File: config.mk
export PLATFORM = ihp-sg13g2
export DESIGN_NAME = serial_adder_flat
export DESIGN_NICKNAME = d
export VERILOG_FILES = /design/src/rtl/serial_adder_pkg.sv /design/src/rtl/serial_adder_if.sv /design/src/rtl/serial_adder_full_adder.sv /design/src/rtl/serial_adder.sv /design/src/flat_wrapper.sv
export SDC_FILE = /design/constraint.sdc
export NUM_CORES = 1
export LEC_CHECK = 0
export ABC_AREA = 1
export BUFFER_PORTS_ARGS = -buffer_cell sg13g2_buf_4
export CAP_MARGIN = 20
export CORE_MARGIN = 17
export CORE_UTILIZATION = 59
export DETAILED_ROUTE_END_ITERATION = 10
export PLACE_DENSITY = 0.88
export RECOVER_POWER = 100
export SLEW_MARGIN = 20
export SYNTH_ARGS = -nofsm -noshare
export SYNTH_HDL_FRONTEND = slang
export SYNTH_SLANG_ARGS = --single-unit
File: constraint.sdc
create_clock -name clk -period 2.6 [get_ports clk]
set_input_delay 0.39 -clock clk [delete_from_list [all_inputs] [get_ports clk]]
set_output_delay 0.39 -clock clk [all_outputs]
set_load 0.05 [all_outputs]
File: src/rtl/serial_adder_pkg.sv
// serial_adder shared types: FSM state and counter sizing.
// Optional subtract mode is enabled by SERIAL_ADDER_SUB_EN.
package serial_adder_pkg;

  typedef enum logic [1:0] {
    IDLE = 2'd0,
    RUN  = 2'd1,
    DONE = 2'd2
  } state_t;

  function automatic int cnt_w(input int w);
    return (w <= 1) ? 1 : $clog2(w);
  endfunction

endpackage

File: src/rtl/serial_adder_if.sv
// serial_adder start/busy/done handshake and operand/result bundle.
// Sub exists only when SERIAL_ADDER_SUB_EN is defined.
interface serial_adder_if #(
  parameter int WIDTH = 8
);
  logic             start;
  logic [WIDTH-1:0] A;
  logic [WIDTH-1:0] B;
  logic             Cin;
`ifdef SERIAL_ADDER_SUB_EN
  logic             Sub;
`endif
  logic             busy;
  logic             done;
  logic [WIDTH-1:0] Sum;
  logic             Cout;
  logic             Ovf;

  modport master (
    output start, A, B, Cin,
`ifdef SERIAL_ADDER_SUB_EN
    output Sub,
`endif
    input  busy, done, Sum, Cout, Ovf
  );

  modport slave (
    input  start, A, B, Cin,
`ifdef SERIAL_ADDER_SUB_EN
    input  Sub,
`endif
    output busy, done, Sum, Cout, Ovf
  );
endinterface

File: src/rtl/serial_adder_full_adder.sv
// One-bit combinational full adder, used as the serial bit slice.
// No configuration macros.
module full_adder (
  input  logic A,
  input  logic B,
  input  logic Cin,
  output logic Sum,
  output logic Cout
);
  assign Sum  = A ^ B ^ Cin;
  assign Cout = (A & B) | (Cin & (A ^ B));
endmodule

File: src/rtl/serial_adder.sv
// Bit-serial WIDTH-bit adder, LSB first, one bit per clock.
// SERIAL_ADDER_SUB_EN adds a Sub port for A - B.
module serial_adder
  import serial_adder_pkg::*;
#(
  parameter int WIDTH = 8
) (
  input  logic          clk,
  input  logic          rst,
  serial_adder_if.slave bus
);
  localparam int CW = cnt_w(WIDTH);

  state_t           state, nxt;
  logic [WIDTH-1:0] a_sh, b_sh, ps;
  logic [WIDTH:0]   ps_ext;
  logic [CW-1:0]    cnt;
  logic             cy, fa_b, fa_s, fa_co;
  logic             last, accept;

`ifdef SERIAL_ADDER_SUB_EN
  logic sub_r;
  assign fa_b = sub_r ? ~b_sh[0] : b_sh[0];
`else
  assign fa_b = b_sh[0];
`endif

  full_adder u_fa (
    .A    (a_sh[0]),
    .B    (fa_b),
    .Cin  (cy),
    .Sum  (fa_s),
    .Cout (fa_co)
  );

  assign last   = (cnt == CW'(WIDTH - 1));
  assign accept = bus.start && (state != RUN);
  assign ps_ext = {fa_s, ps};

  always_ff @(posedge clk or posedge rst) begin
    if (rst) state <= IDLE;
    else     state <= nxt;
  end

  always_comb begin
    nxt = state;
    unique case (state)
      IDLE:    if (bus.start) nxt = RUN;
      RUN:     if (last) nxt = DONE;
      DONE:    nxt = bus.start ? RUN : IDLE;
      default: nxt = IDLE;
    endcase
  end

  always_comb begin
    bus.busy = (state == RUN);
    bus.done = (state == DONE);
  end

  always_ff @(posedge clk or posedge rst) begin
    if (rst) begin
      a_sh     <= '0;
      b_sh     <= '0;
      ps       <= '0;
      cy       <= 1'b0;
      cnt      <= '0;
      bus.Sum  <= '0;
      bus.Cout <= 1'b0;
      bus.Ovf  <= 1'b0;
`ifdef SERIAL_ADDER_SUB_EN
      sub_r    <= 1'b0;
`endif
    end else if (accept) begin
      a_sh  <= bus.A;
      b_sh  <= bus.B;
      cnt   <= '0;
`ifdef SERIAL_ADDER_SUB_EN
      sub_r <= bus.Sub;
      cy    <= bus.Sub ? 1'b1 : bus.Cin;
`else
      cy    <= bus.Cin;
`endif
    end else if (state == RUN) begin
      a_sh <= a_sh >> 1;
      b_sh <= b_sh >> 1;
      ps   <= ps_ext[WIDTH:1];
      cy   <= fa_co;
      cnt  <= cnt + CW'(1);
      // ovf compares carry into the MSB (cy) with carry out of it
      if (last) begin
        bus.Sum  <= ps_ext[WIDTH:1];
        bus.Cout <= fa_co;
        bus.Ovf  <= cy ^ fa_co;
      end
    end
  end
endmodule

File: src/flat_wrapper.sv
// flat-port wrapper written by rule: the top's interface ports become plain ports
module serial_adder_flat import serial_adder_pkg::*;
#(
  parameter int WIDTH = 8
)
  (clk, rst, bus_start, bus_A, bus_B, bus_Cin, bus_busy, bus_done, bus_Sum, bus_Cout, bus_Ovf);
  serial_adder_if #(.WIDTH(WIDTH)) bus_i ();
  input  logic clk;
  input  logic rst;
  input wire logic [$bits(bus_i.start)-1:0] bus_start;
  input wire logic [$bits(bus_i.A)-1:0] bus_A;
  input wire logic [$bits(bus_i.B)-1:0] bus_B;
  input wire logic [$bits(bus_i.Cin)-1:0] bus_Cin;
  output wire logic [$bits(bus_i.busy)-1:0] bus_busy;
  output wire logic [$bits(bus_i.done)-1:0] bus_done;
  output wire logic [$bits(bus_i.Sum)-1:0] bus_Sum;
  output wire logic [$bits(bus_i.Cout)-1:0] bus_Cout;
  output wire logic [$bits(bus_i.Ovf)-1:0] bus_Ovf;
  assign bus_i.start = bus_start;
  assign bus_i.A = bus_A;
  assign bus_i.B = bus_B;
  assign bus_i.Cin = bus_Cin;
  assign bus_busy = bus_i.busy;
  assign bus_done = bus_i.done;
  assign bus_Sum = bus_i.Sum;
  assign bus_Cout = bus_i.Cout;
  assign bus_Ovf = bus_i.Ovf;
  serial_adder #(.WIDTH(WIDTH)) u_core (.clk(clk), .rst(rst), .bus(bus_i));
endmodule
==> out/results.tsv, run 1 <==
metric	value	unit
status	finished clean	
top-count cell post-synth	nand2_1	
compound-gate portion of the synthesized area	6.50	%
Top FF cell, synth	dfrbpq_1	
Cells after Synth	189	
io pins	32	
RSZ-0062 raised after global routing	no	
Worst EP required	2640	ps
tap cells	0	
number of library cell types mapped by synthesis	18	
P&R area growth vs syn	15.5	%
Clk network pwr share	12.8	%
final hold vios	0	
starting density of the core	63.4	%
sequential area share after synthesis	61.1	%
Hold Buf Count CTS	0	
largest cells by area after synthesis	dfrbpq_1 (61%), nand2_1 (18%), o21ai_1 (5.2%), nand3_1 (4.6%), inv_1 (2.6%)	
Crit Path Category	in2async	
Setup Viol. Count Final	0	
reg2reg path depth	7	
drt drc	0	
routability congestion estimate	0.513	
hold depth	2	
Yosys reg bits	39	
critical path endpoint	u_core.b_sh[4]$_DFFE_PP0P_	
Post-CTS Setup Bufs	0	
post-cts sizing count	0	
Worst VDD drop	2.92	mV
die width	107	um
Metal4 WL	99	um
Simple-Gate Fraction of Synth Area	25.3	%
Reg-to-Reg End	u_core.a_sh[3]$_DFFE_PP0P_	
Slew @ Worst Pin	268	ps
vias in the first global route	1489	
flop2flop setup slack	1290	ps
DRT Wirelength	5290	um
ant diodes	0	
top post-synthesis cells by count	nand2_1 (77), dfrbpq_1 (39), o21ai_1 (18), nand3_1 (16), inv_1 (15)	
crit path time final	1330	ps
Final period util	51.2	%
CTS Sinks	39	
post-synth net total	209	
cts bufs inserted	9	
post-synth top area share	61.1	%
hold_ws	294	ps
total track usage	7.19	%
multiplexer area fraction after synthesis	0	%
Slew headroom	89.3	%
maximum clock rate	752	MHz
CTS Root Cell	buf_4	
Crit Path Max Fanout	8	
chip height	107	um
Leakage Power	0.0968	uW
Synth Area per Inst	16.5	um^2
Net Sw Frac	28.9	%
nets	259	
max_cap viols	0	
first-pass GRT wire length	8700	um
Final Skew	4.20	ps
Clock Latency Late Sink	220	ps
switching power	584	uW
yosys synthesis warning count	1	
internal power	1440	uW
drt wl/cell	22.2	um
Setup WS post-layout	1270	ps
WL Metal3	2270	um
largest net degree at the start of global routing	9	
CP Launch Type	input pin	
synthesized cell area	3130	um^2
xor/xnor share of the synthesized area	0.464	%
Worst Setup SP	rst	
Comb pwr share	26.4	%
Core Box Area	4930	um^2
max-fanout violation count	0	
HP Class	reg2reg	
DRT antenna net count	0	
combinational family with the most area after synthesis	simple AND/OR/NAND/NOR gates	
FF-to-FF Start	u_core.state[0]$_DFFE_PP0P_	
vias	1348	
length of the first detailed-routing pass in iterations	4	
fraction of layout cells with a size suffix above 1	11.8	%
endpoint class of the critical path	async pin	
pre-CTS setup slack	1170	ps
Pwr Density	561	nW/um^2
post-DP HPWL	4090	um
port buffer count	31	
setup TNS	0	ps
max-slew violations	0	
CTS max path bufs	2	
Synth area leader	dfrbpq_1	
vias per cell	5.66	
Sequential Power Share	60.8	%
global route overflow	0	
cell row count	18	
Worst EP arrival	1370	ps
Metal2 wire length	2920	um
H-Tree Depth	3	
clock slew at reported path FFs	40	ps
CTS tree	done	
number of DRC markers in iteration 0	41	
Die ar.	11400	um^2
number of antenna violations at the first check in global routing	0	
## power by group through the flow
stage	clock (uW)	combinational (uW)	sequential (uW)
after floorplan	0	324	1320
final	259	535	1230
after CTS	261	589	1240
after global routing	287	595	1250
after global placement	0	558	1230
after detailed placement	0	585	1250
## stage by stage
stage	util [%]	instances	instance area [um^2]	total power (uW)
floorplan	-	189	3130	1640
global placement	72.6	228	3580	1790
detailed placement	72.6	228	3580	1830
CTS	75.3	238	3710	2090
global route	73.2	238	3610	2130
finish	73.2	238	3610	2030
## placed cells by master, fill, tap and decap left out
master and count:
a21o_1 1, nor2_1 7, nand2_1 78, xnor2_1 1, dfrbpq_1 39, inv_2 1, buf_1 27, inv_1 17
a21oi_1 3, buf_4 27, nor3_1 2, nand3_1 16, o21ai_1 18, dlygate4sd2_1 1
## how the worst min path moves through the flow
stage	from	end
floorplan	u_core.a_sh[7]$_DFFE_PP0P_	u_core.a_sh[7]$_DFFE_PP0P_
global placement	u_core.a_sh[7]$_DFFE_PP0P_	u_core.a_sh[7]$_DFFE_PP0P_
detailed placement	u_core.ps[4]$_DFFE_PP0P_	u_core.ps[4]$_DFFE_PP0P_
CTS	u_core.cnt[2]$_DFFE_PP0P_	u_core.cnt[2]$_DFFE_PP0P_
global route	u_core.bus.Sum[3]$_DFFE_PP0P_	u_core.bus.Sum[3]$_DFFE_PP0P_
finish	u_core.bus.Sum[1]$_DFFE_PP0P_	u_core.bus.Sum[1]$_DFFE_PP0P_
## state kept, by name, indices dropped and copies added, names as in the netlist
name,flops
u_core.b_sh,8
u_core.a_sh,8
u_core.cnt,3
u_core.ps,7
u_core.bus.Ovf,1
u_core.cy,1
u_core.state,2
u_core.bus.Cout,1
u_core.bus.Sum,8
## per-layer routing
layer	global-route usage, %	up-vias	part of all wire (%)
Metal5	0	-	0
Metal4	0	0	1.9
Metal2	18.3	608	55
Metal1	-	720	-
Metal3	11.3	20	43
## critical path, cell delays in order
cell	delay [ps]
dlygate4sd2_1	190
inv_1	80
buf_1	200
buf_1	240
buf_1	260
## layout make-up
cell class / instances / area, um^2
clock buffers: 9 / 131
clock inverters: 1 / 5.44
fillers: 251 / 1320
flip-flops and latches: 39 / 1910
inverters: 17 / 94.3
multi-input cells: 126 / 998
repair buffers: 46 / 472
## logic make-up after synthesis
| family | Yosys count |
|---|---|
| buf+inv | 24 |
| flops | 39 |
| compound gates | 22 |
| xor+xnor | 1 |
| simple gates | 103 |
No activity file was read; power rests on OpenSTA's default activity.
==> inputs of run 2 (changes only) <==
- ABC_AREA: 1 -> 0
- CORE_UTILIZATION: 59 -> 55
- PLACE_DENSITY: 0.88 -> 0.83
- clock period: 2.6 -> 1.4 ns (I/O delays scaled with it)
==> run 2 against run 1 <==
Non-clock buffer count is 6 higher. Worst hold slack got worse by 130 ps. Critical endpoint is now bus_busy. Design area increased by 2.6%. Global-route usage down 0.86 points. Critical path depth decreased by 1. Largest cell class unchanged. Highest routed layer unchanged. Power rose by 94%. Combinational power rose by 110%. Cell count decreased by 13%. Largest power group unchanged. Worst setup slack got worse by 1000 ps. Clock power up 83%.
==> out/results.tsv, run 2 <==
metric	value	unit
chip height	110	um
drt wl/cell	24.2	um
Worst EP required	1190	ps
number of antenna violations at the first check in global routing	0	
Worst VDD drop	8.00	mV
global route overflow	0	
vias	1226	
vias per cell	5.92	
largest net degree at the start of global routing	9	
Leakage Power	0.132	uW
final hold vios	0	
starting density of the core	59.0	%
CTS max path bufs	2	
nets	228	
Cells after Synth	155	
vias in the first global route	1307	
io pins	32	
largest stage delay on the critical path	210	ps
CP Launch Type	register	
Setup Viol. Count Final	0	
Slew headroom	90.3	%
post-DP HPWL	3980	um
Net Sw Frac	26.4	%
Worst EP arrival	960	ps
hold_ws	166	ps
drt drc	0	
Comb pwr share	28.2	%
internal power	2900	uW
tap cells	0	
status	finished clean	
Post-CTS Setup Bufs	0	
synthesized cell area	3220	um^2
crit path time final	1170	ps
Final Skew	3.26	ps
Yosys reg bits	39	
largest registers	u_core.a_sh: 8 flops, u_core.b_sh: 8 flops, u_core.bus.Sum: 8 flops	
post-synth top area share	59.4	%
DRT antenna net count	0	
P&R area growth vs syn	15.2	%
Inst Count DP	197	
crit-path cells	nand2b_1, inv_2, buf_1, buf_4	
Crit Path Category	reg2out	
fraction of layout cells with a size suffix above 1	14.0	%
Worst path top cell family by delay	buffers and inverters	
cell row count	19	
yosys synthesis warning count	1	
max_cap viols	0	
port buffer count	31	
number of DRC markers in iteration 0	63	
Synth Area per Inst	20.7	um^2
Sequential Power Share	59.8	%
total track usage	6.33	%
number of library cell types mapped by synthesis	21	
pre-CTS setup slack	368	ps
Crit Path Max Fanout	8	
first-pass GRT wire length	8410	um
die width	110	um
Setup WS post-layout	234	ps
Core Box Area	5450	um^2
post-cts sizing count	0	
cts bufs inserted	9	
top post-synthesis cells by count	dfrbpq_1 (39), mux2_1 (21), a21oi_1 (17), nand2_1 (17), o21ai_1 (17)	
instance count on the critical path	4	
ant diodes	0	
maximum clock rate	857	MHz
commonest cells after routing, fill and taps aside	dfrbpq_1 (39), buf_1 (32), buf_4 (28)	
post-synth net total	175	
reg2reg path depth	4	
CTS Sinks	39	
max-slew violations	0	
endpoint class of the critical path	primary output	
HP Class	in2reg	
RSZ-0062 raised after global routing	no	
H-Tree Depth	3	
clock slew at reported path FFs	40	ps
hold depth	3	
Pwr Density	1060	nW/um^2
slowest stage cell, crit path	dfrbpq_1	
Synth area leader	dfrbpq_1	
Clk network pwr share	12.0	%
CTS Root Cell	buf_4	
length of the first detailed-routing pass in iterations	4	
max-fanout violation count	0	
Slew @ Worst Pin	242	ps
Final period util	83.3	%
top-count cell post-synth	dfrbpq_1	
routability congestion estimate	0.504	
commonest non-fill, non-tap cell in the layout	dfrbpq_1	
Top FF cell, synth	dfrbpq_1	
DRT Wirelength	5010	um
setup TNS	0	ps
Non-Filler Instances	207	
CTS tree	done	
Die ar.	12200	um^2
sequential area share after synthesis	59.4	%
largest cells by area after synthesis	dfrbpq_1 (59%), mux2_1 (12%), a21oi_1 (4.8%), o21ai_1 (4.8%), nor2b_1 (4.5%)	
switching power	1040	uW
Hold Buf Count CTS	0	
Clock Latency Late Sink	220	ps
Critical path buffers and inverters	3	
-- run 2: cell types whose count changed in the layout (fill, tap and decap cells not counted), moves of 4 or more --
cell     previous run  this run
a21oi_1             3        17
buf_1              27        32
inv_1              17         3
mux2_1              0        21
nand2_1            78        17
nand3_1            16         2
nor2_1              7         3
nor2b_1             0        16
-- run 2: final timing paths --
check                      slack (ps)                        start                       endpoint
max in group asynchronous         530                          rst     u_core.a_sh[4]$_DFFE_PP0P_
min in group asynchronous         400                          rst       u_core.ps[6]$_DFFE_PP0P_
max                               230  u_core.state[0]$_DFFE_PP0P_                       bus_busy
min reg2reg                       290   u_core.a_sh[1]$_DFFE_PP0P_     u_core.a_sh[0]$_DFFE_PP0P_
min                               170                     bus_A[7]     u_core.a_sh[7]$_DFFE_PP0P_
max reg2reg                       250  u_core.state[0]$_DFFE_PP0P_  u_core.bus.Sum[7]$_DFFE_PP0P_
-- run 2: layout make-up --
| type | count | area, um^2 |
|---|---|---|
| multi-input combinational | 103 | 1120 |
| sequential | 39 | 1910 |
| clock inverter | 1 | 5.44 |
| timing repair buffer | 52 | 523 |
| clock buffer | 9 | 131 |
| inverter | 3 | 18.1 |
| fill | 251 | 1740 |
-- run 2: kinds of logic (layout without fill, tap and decap cells) --
family                    count (synthesis)  after routing  share of synthesized area [%]
xor gates and xnor gates                  3              3                           1.35
buffers and inverters                    13             65                           5.59
muxes                                    21             21                           11.9
DFF                                      39             39                           59.4
and+or+nand+nor                          44             44                           11.8
AOI/OAI and AO/OA                        35             35                           9.99
-- run 2: power by group through the flow --
stage	sequential, uW	clock [uW]	combinational, uW
global placement	2360	0	1160
CTS	2370	483	1210
global route	2400	523	1220
finish	2350	474	1110
detailed placement	2380	0	1200
floorplan	2520	0	767
-- run 2: metrics by stage --
stage                     cell area [um^2]  utilization (%)  total power, uW
after floorplan                       3220                -             3290
after global placement                3660             67.2             3520
after detailed placement              3660             67.2             3580
after CTS                             3790             69.7             4060
after global routing                  3700             68.0             4140
final                                 3700             68.0             3940
-- run 2: layer usage --
metal / up-vias / share of wire (%) / GRT usage, % / wire length, um
Metal5: - / 0 / 0 / 0
Metal4: 0 / 0.48 / 0 / 24
Metal3: 9 / 44 / 9.72 / 2200
Metal2: 551 / 56 / 16.4 / 2780
Metal1: 666 / - / - / -
-- run 2: worst reg2reg max path, stage by stage (launching register included) --
cell	delay (ps)
dfrbpq_1	210
nand2b_1	170
nor2_1	190
buf_1	250
mux2_1	210
==> inputs of run 3 (changes only) <==
- clock period: 1.4 -> 1.1 ns (I/O delays scaled with it)
==> run 3 against run 2 <==
Register-to-register slack worse by 150 ps. Critical endpoint unchanged. Cell count up 1.4%. Critical path depth unchanged. Critical path type unchanged. Non-clock buffer count is 3 higher.
==> out/results.tsv, run 3 (synthesis gave the netlist of run 2 again) <==
metric	value	unit
Final Skew	3.62	ps
Setup WS post-layout	87.3	ps
length of the first detailed-routing pass in iterations	4	
endpoint class of the critical path	primary output	
FF-to-FF Start	u_core.cnt[0]$_DFFE_PP0P_	
Reg-to-Reg End	u_core.bus.Sum[4]$_DFFE_PP0P_	
Leakage Power	0.129	uW
largest net degree at the start of global routing	9	
maximum clock rate	987	MHz
Slew @ Worst Pin	235	ps
HP Class	in2reg	
global route overflow	0	
Die ar.	12200	um^2
reg2reg path depth	4	
nets	231	
fill cell count	244	
Worst EP arrival	850	ps
vias per cell	5.70	
vias in the first global route	1275	
largest registers	u_core.a_sh: 8 flops, u_core.b_sh: 8 flops, u_core.bus.Sum: 8 flops	
cell row count	19	
Worst EP required	940	ps
hold path start	bus_B[7]	
total track usage	5.97	%
Core Box Area	5450	um^2
H-Tree Depth	3	
fraction of layout cells with a size suffix above 1	21.4	%
CTS tree	done	
clock slew at reported path FFs	40	ps
status	finished clean	
setup TNS	0	ps
flop2flop setup slack	100	ps
Pwr Density	1340	nW/um^2
tap cells	0	
ant diodes	0	
Crit Path Category	reg2out	
hold depth	3	
first-pass GRT wire length	7880	um
final hold vios	0	
Hold Buf Count CTS	0	
cts bufs inserted	9	
crit path time final	1010	ps
Clock Latency Late Sink	220	ps
hold_ws	121	ps
routability congestion estimate	0.486	
DRT Wirelength	4760	um
Final period util	92.1	%
commonest cells after routing, fill and taps aside	buf_4 (39), dfrbpq_1 (39), mux2_1 (21), buf_1 (21)	
CTS Sinks	39	
Slew headroom	90.6	%
Hold EP	u_core.b_sh[7]$_DFFE_PP0P_	
drt drc	0	
P&R area growth vs syn	18.8	%
post-DP HPWL	3800	um
CTS max path bufs	2	
register area	1910	um^2
vias	1198	
die width	110	um
max_cap viols	0	
Inst Count DP	198	
Worst VDD drop	13.0	mV
area of the multi-input gates	1120	um^2
Setup Viol. Count Final	0	
Non-Filler Instances	210	
DRT antenna net count	0	
Crit Path Max Fanout	7	
pre-CTS setup slack	112	ps
number of antenna violations at the first check in global routing	0	
chip height	110	um
RSZ-0062 raised after global routing	no	
CTS Root Cell	buf_4	
port buffer count	31	
io pins	32	
max-slew violations	0	
max-fanout violation count	0	
final total power	5120	uW
starting density of the core	59.0	%
drt wl/cell	22.7	um
CP Launch Type	register	
number of DRC markers in iteration 0	50	
run 3: routing by layer:
layer | vias up | track usage, % | wire length, um
Metal1 | 667 | - | -
Metal2 | 517 | 15.0 | 2570
Metal3 | 14 | 9.55 | 2120
Metal4 | 0 | 0 | 67
Metal5 | - | 0 | 0
run 3: how the worst max path moves through the flow:
stage / startpoint / end / slack (ps) / cells after the start
5_1_grt: u_core.state[0]$_DFFE_PP0P_ / bus_busy / 8 / 4
2_1_floorplan: rst / u_core.a_sh[0]$_DFFE_PP0P_ / 50 / 1
6_report: u_core.state[1]$_DFFE_PP0P_ / bus_busy / 90 / 4
3_3_place_gp: u_core.cnt[0]$_DFFE_PP0P_ / u_core.bus.Sum[3]$_DFFE_PP0P_ / 160 / 4
4_1_cts: u_core.state[1]$_DFFE_PP0P_ / bus_busy / 20 / 4
3_5_place_dp: u_core.cnt[0]$_DFFE_PP0P_ / u_core.bus.Sum[4]$_DFFE_PP0P_ / 110 / 4
run 3: critical path, stage by stage, from the launching register on:
cell	delay, ps
dfrbpq_1	180
nand2b_2	140
inv_2	80
buf_2	100
buf_4	130
run 3: report_power, final:
part           switching, uW  total [uW]  internal, uW
clock                    286         588           302
sequential               248        3000          2760
combinational            773        1530           753
run 3: metrics by stage:
| stage | util [%] | cell area (um^2) |
|---|---|---|
| global route | 70.1 | 3820 |
| CTS | 70.3 | 3830 |
| global placement | 67.8 | 3690 |
| floorplan | - | 3220 |
| finish | 70.1 | 3820 |
| detailed placement | 67.8 | 3690 |
run 3: layout make-up:
class                      instances  area share, %
clock buffer                       9           3.42
clock inverter                     1          0.143
inverter                           3          0.475
multi-input combinational        103           29.5
sequential                        39           50.0
timing repair buffer              55           16.5
run 3: what timing repair did:
item	4_1_cts	5_1_grt
hold endpoints to repair	0	0
setup buffers	0	2
setup endpoints to repair	0	1
gates resized for setup	0	1
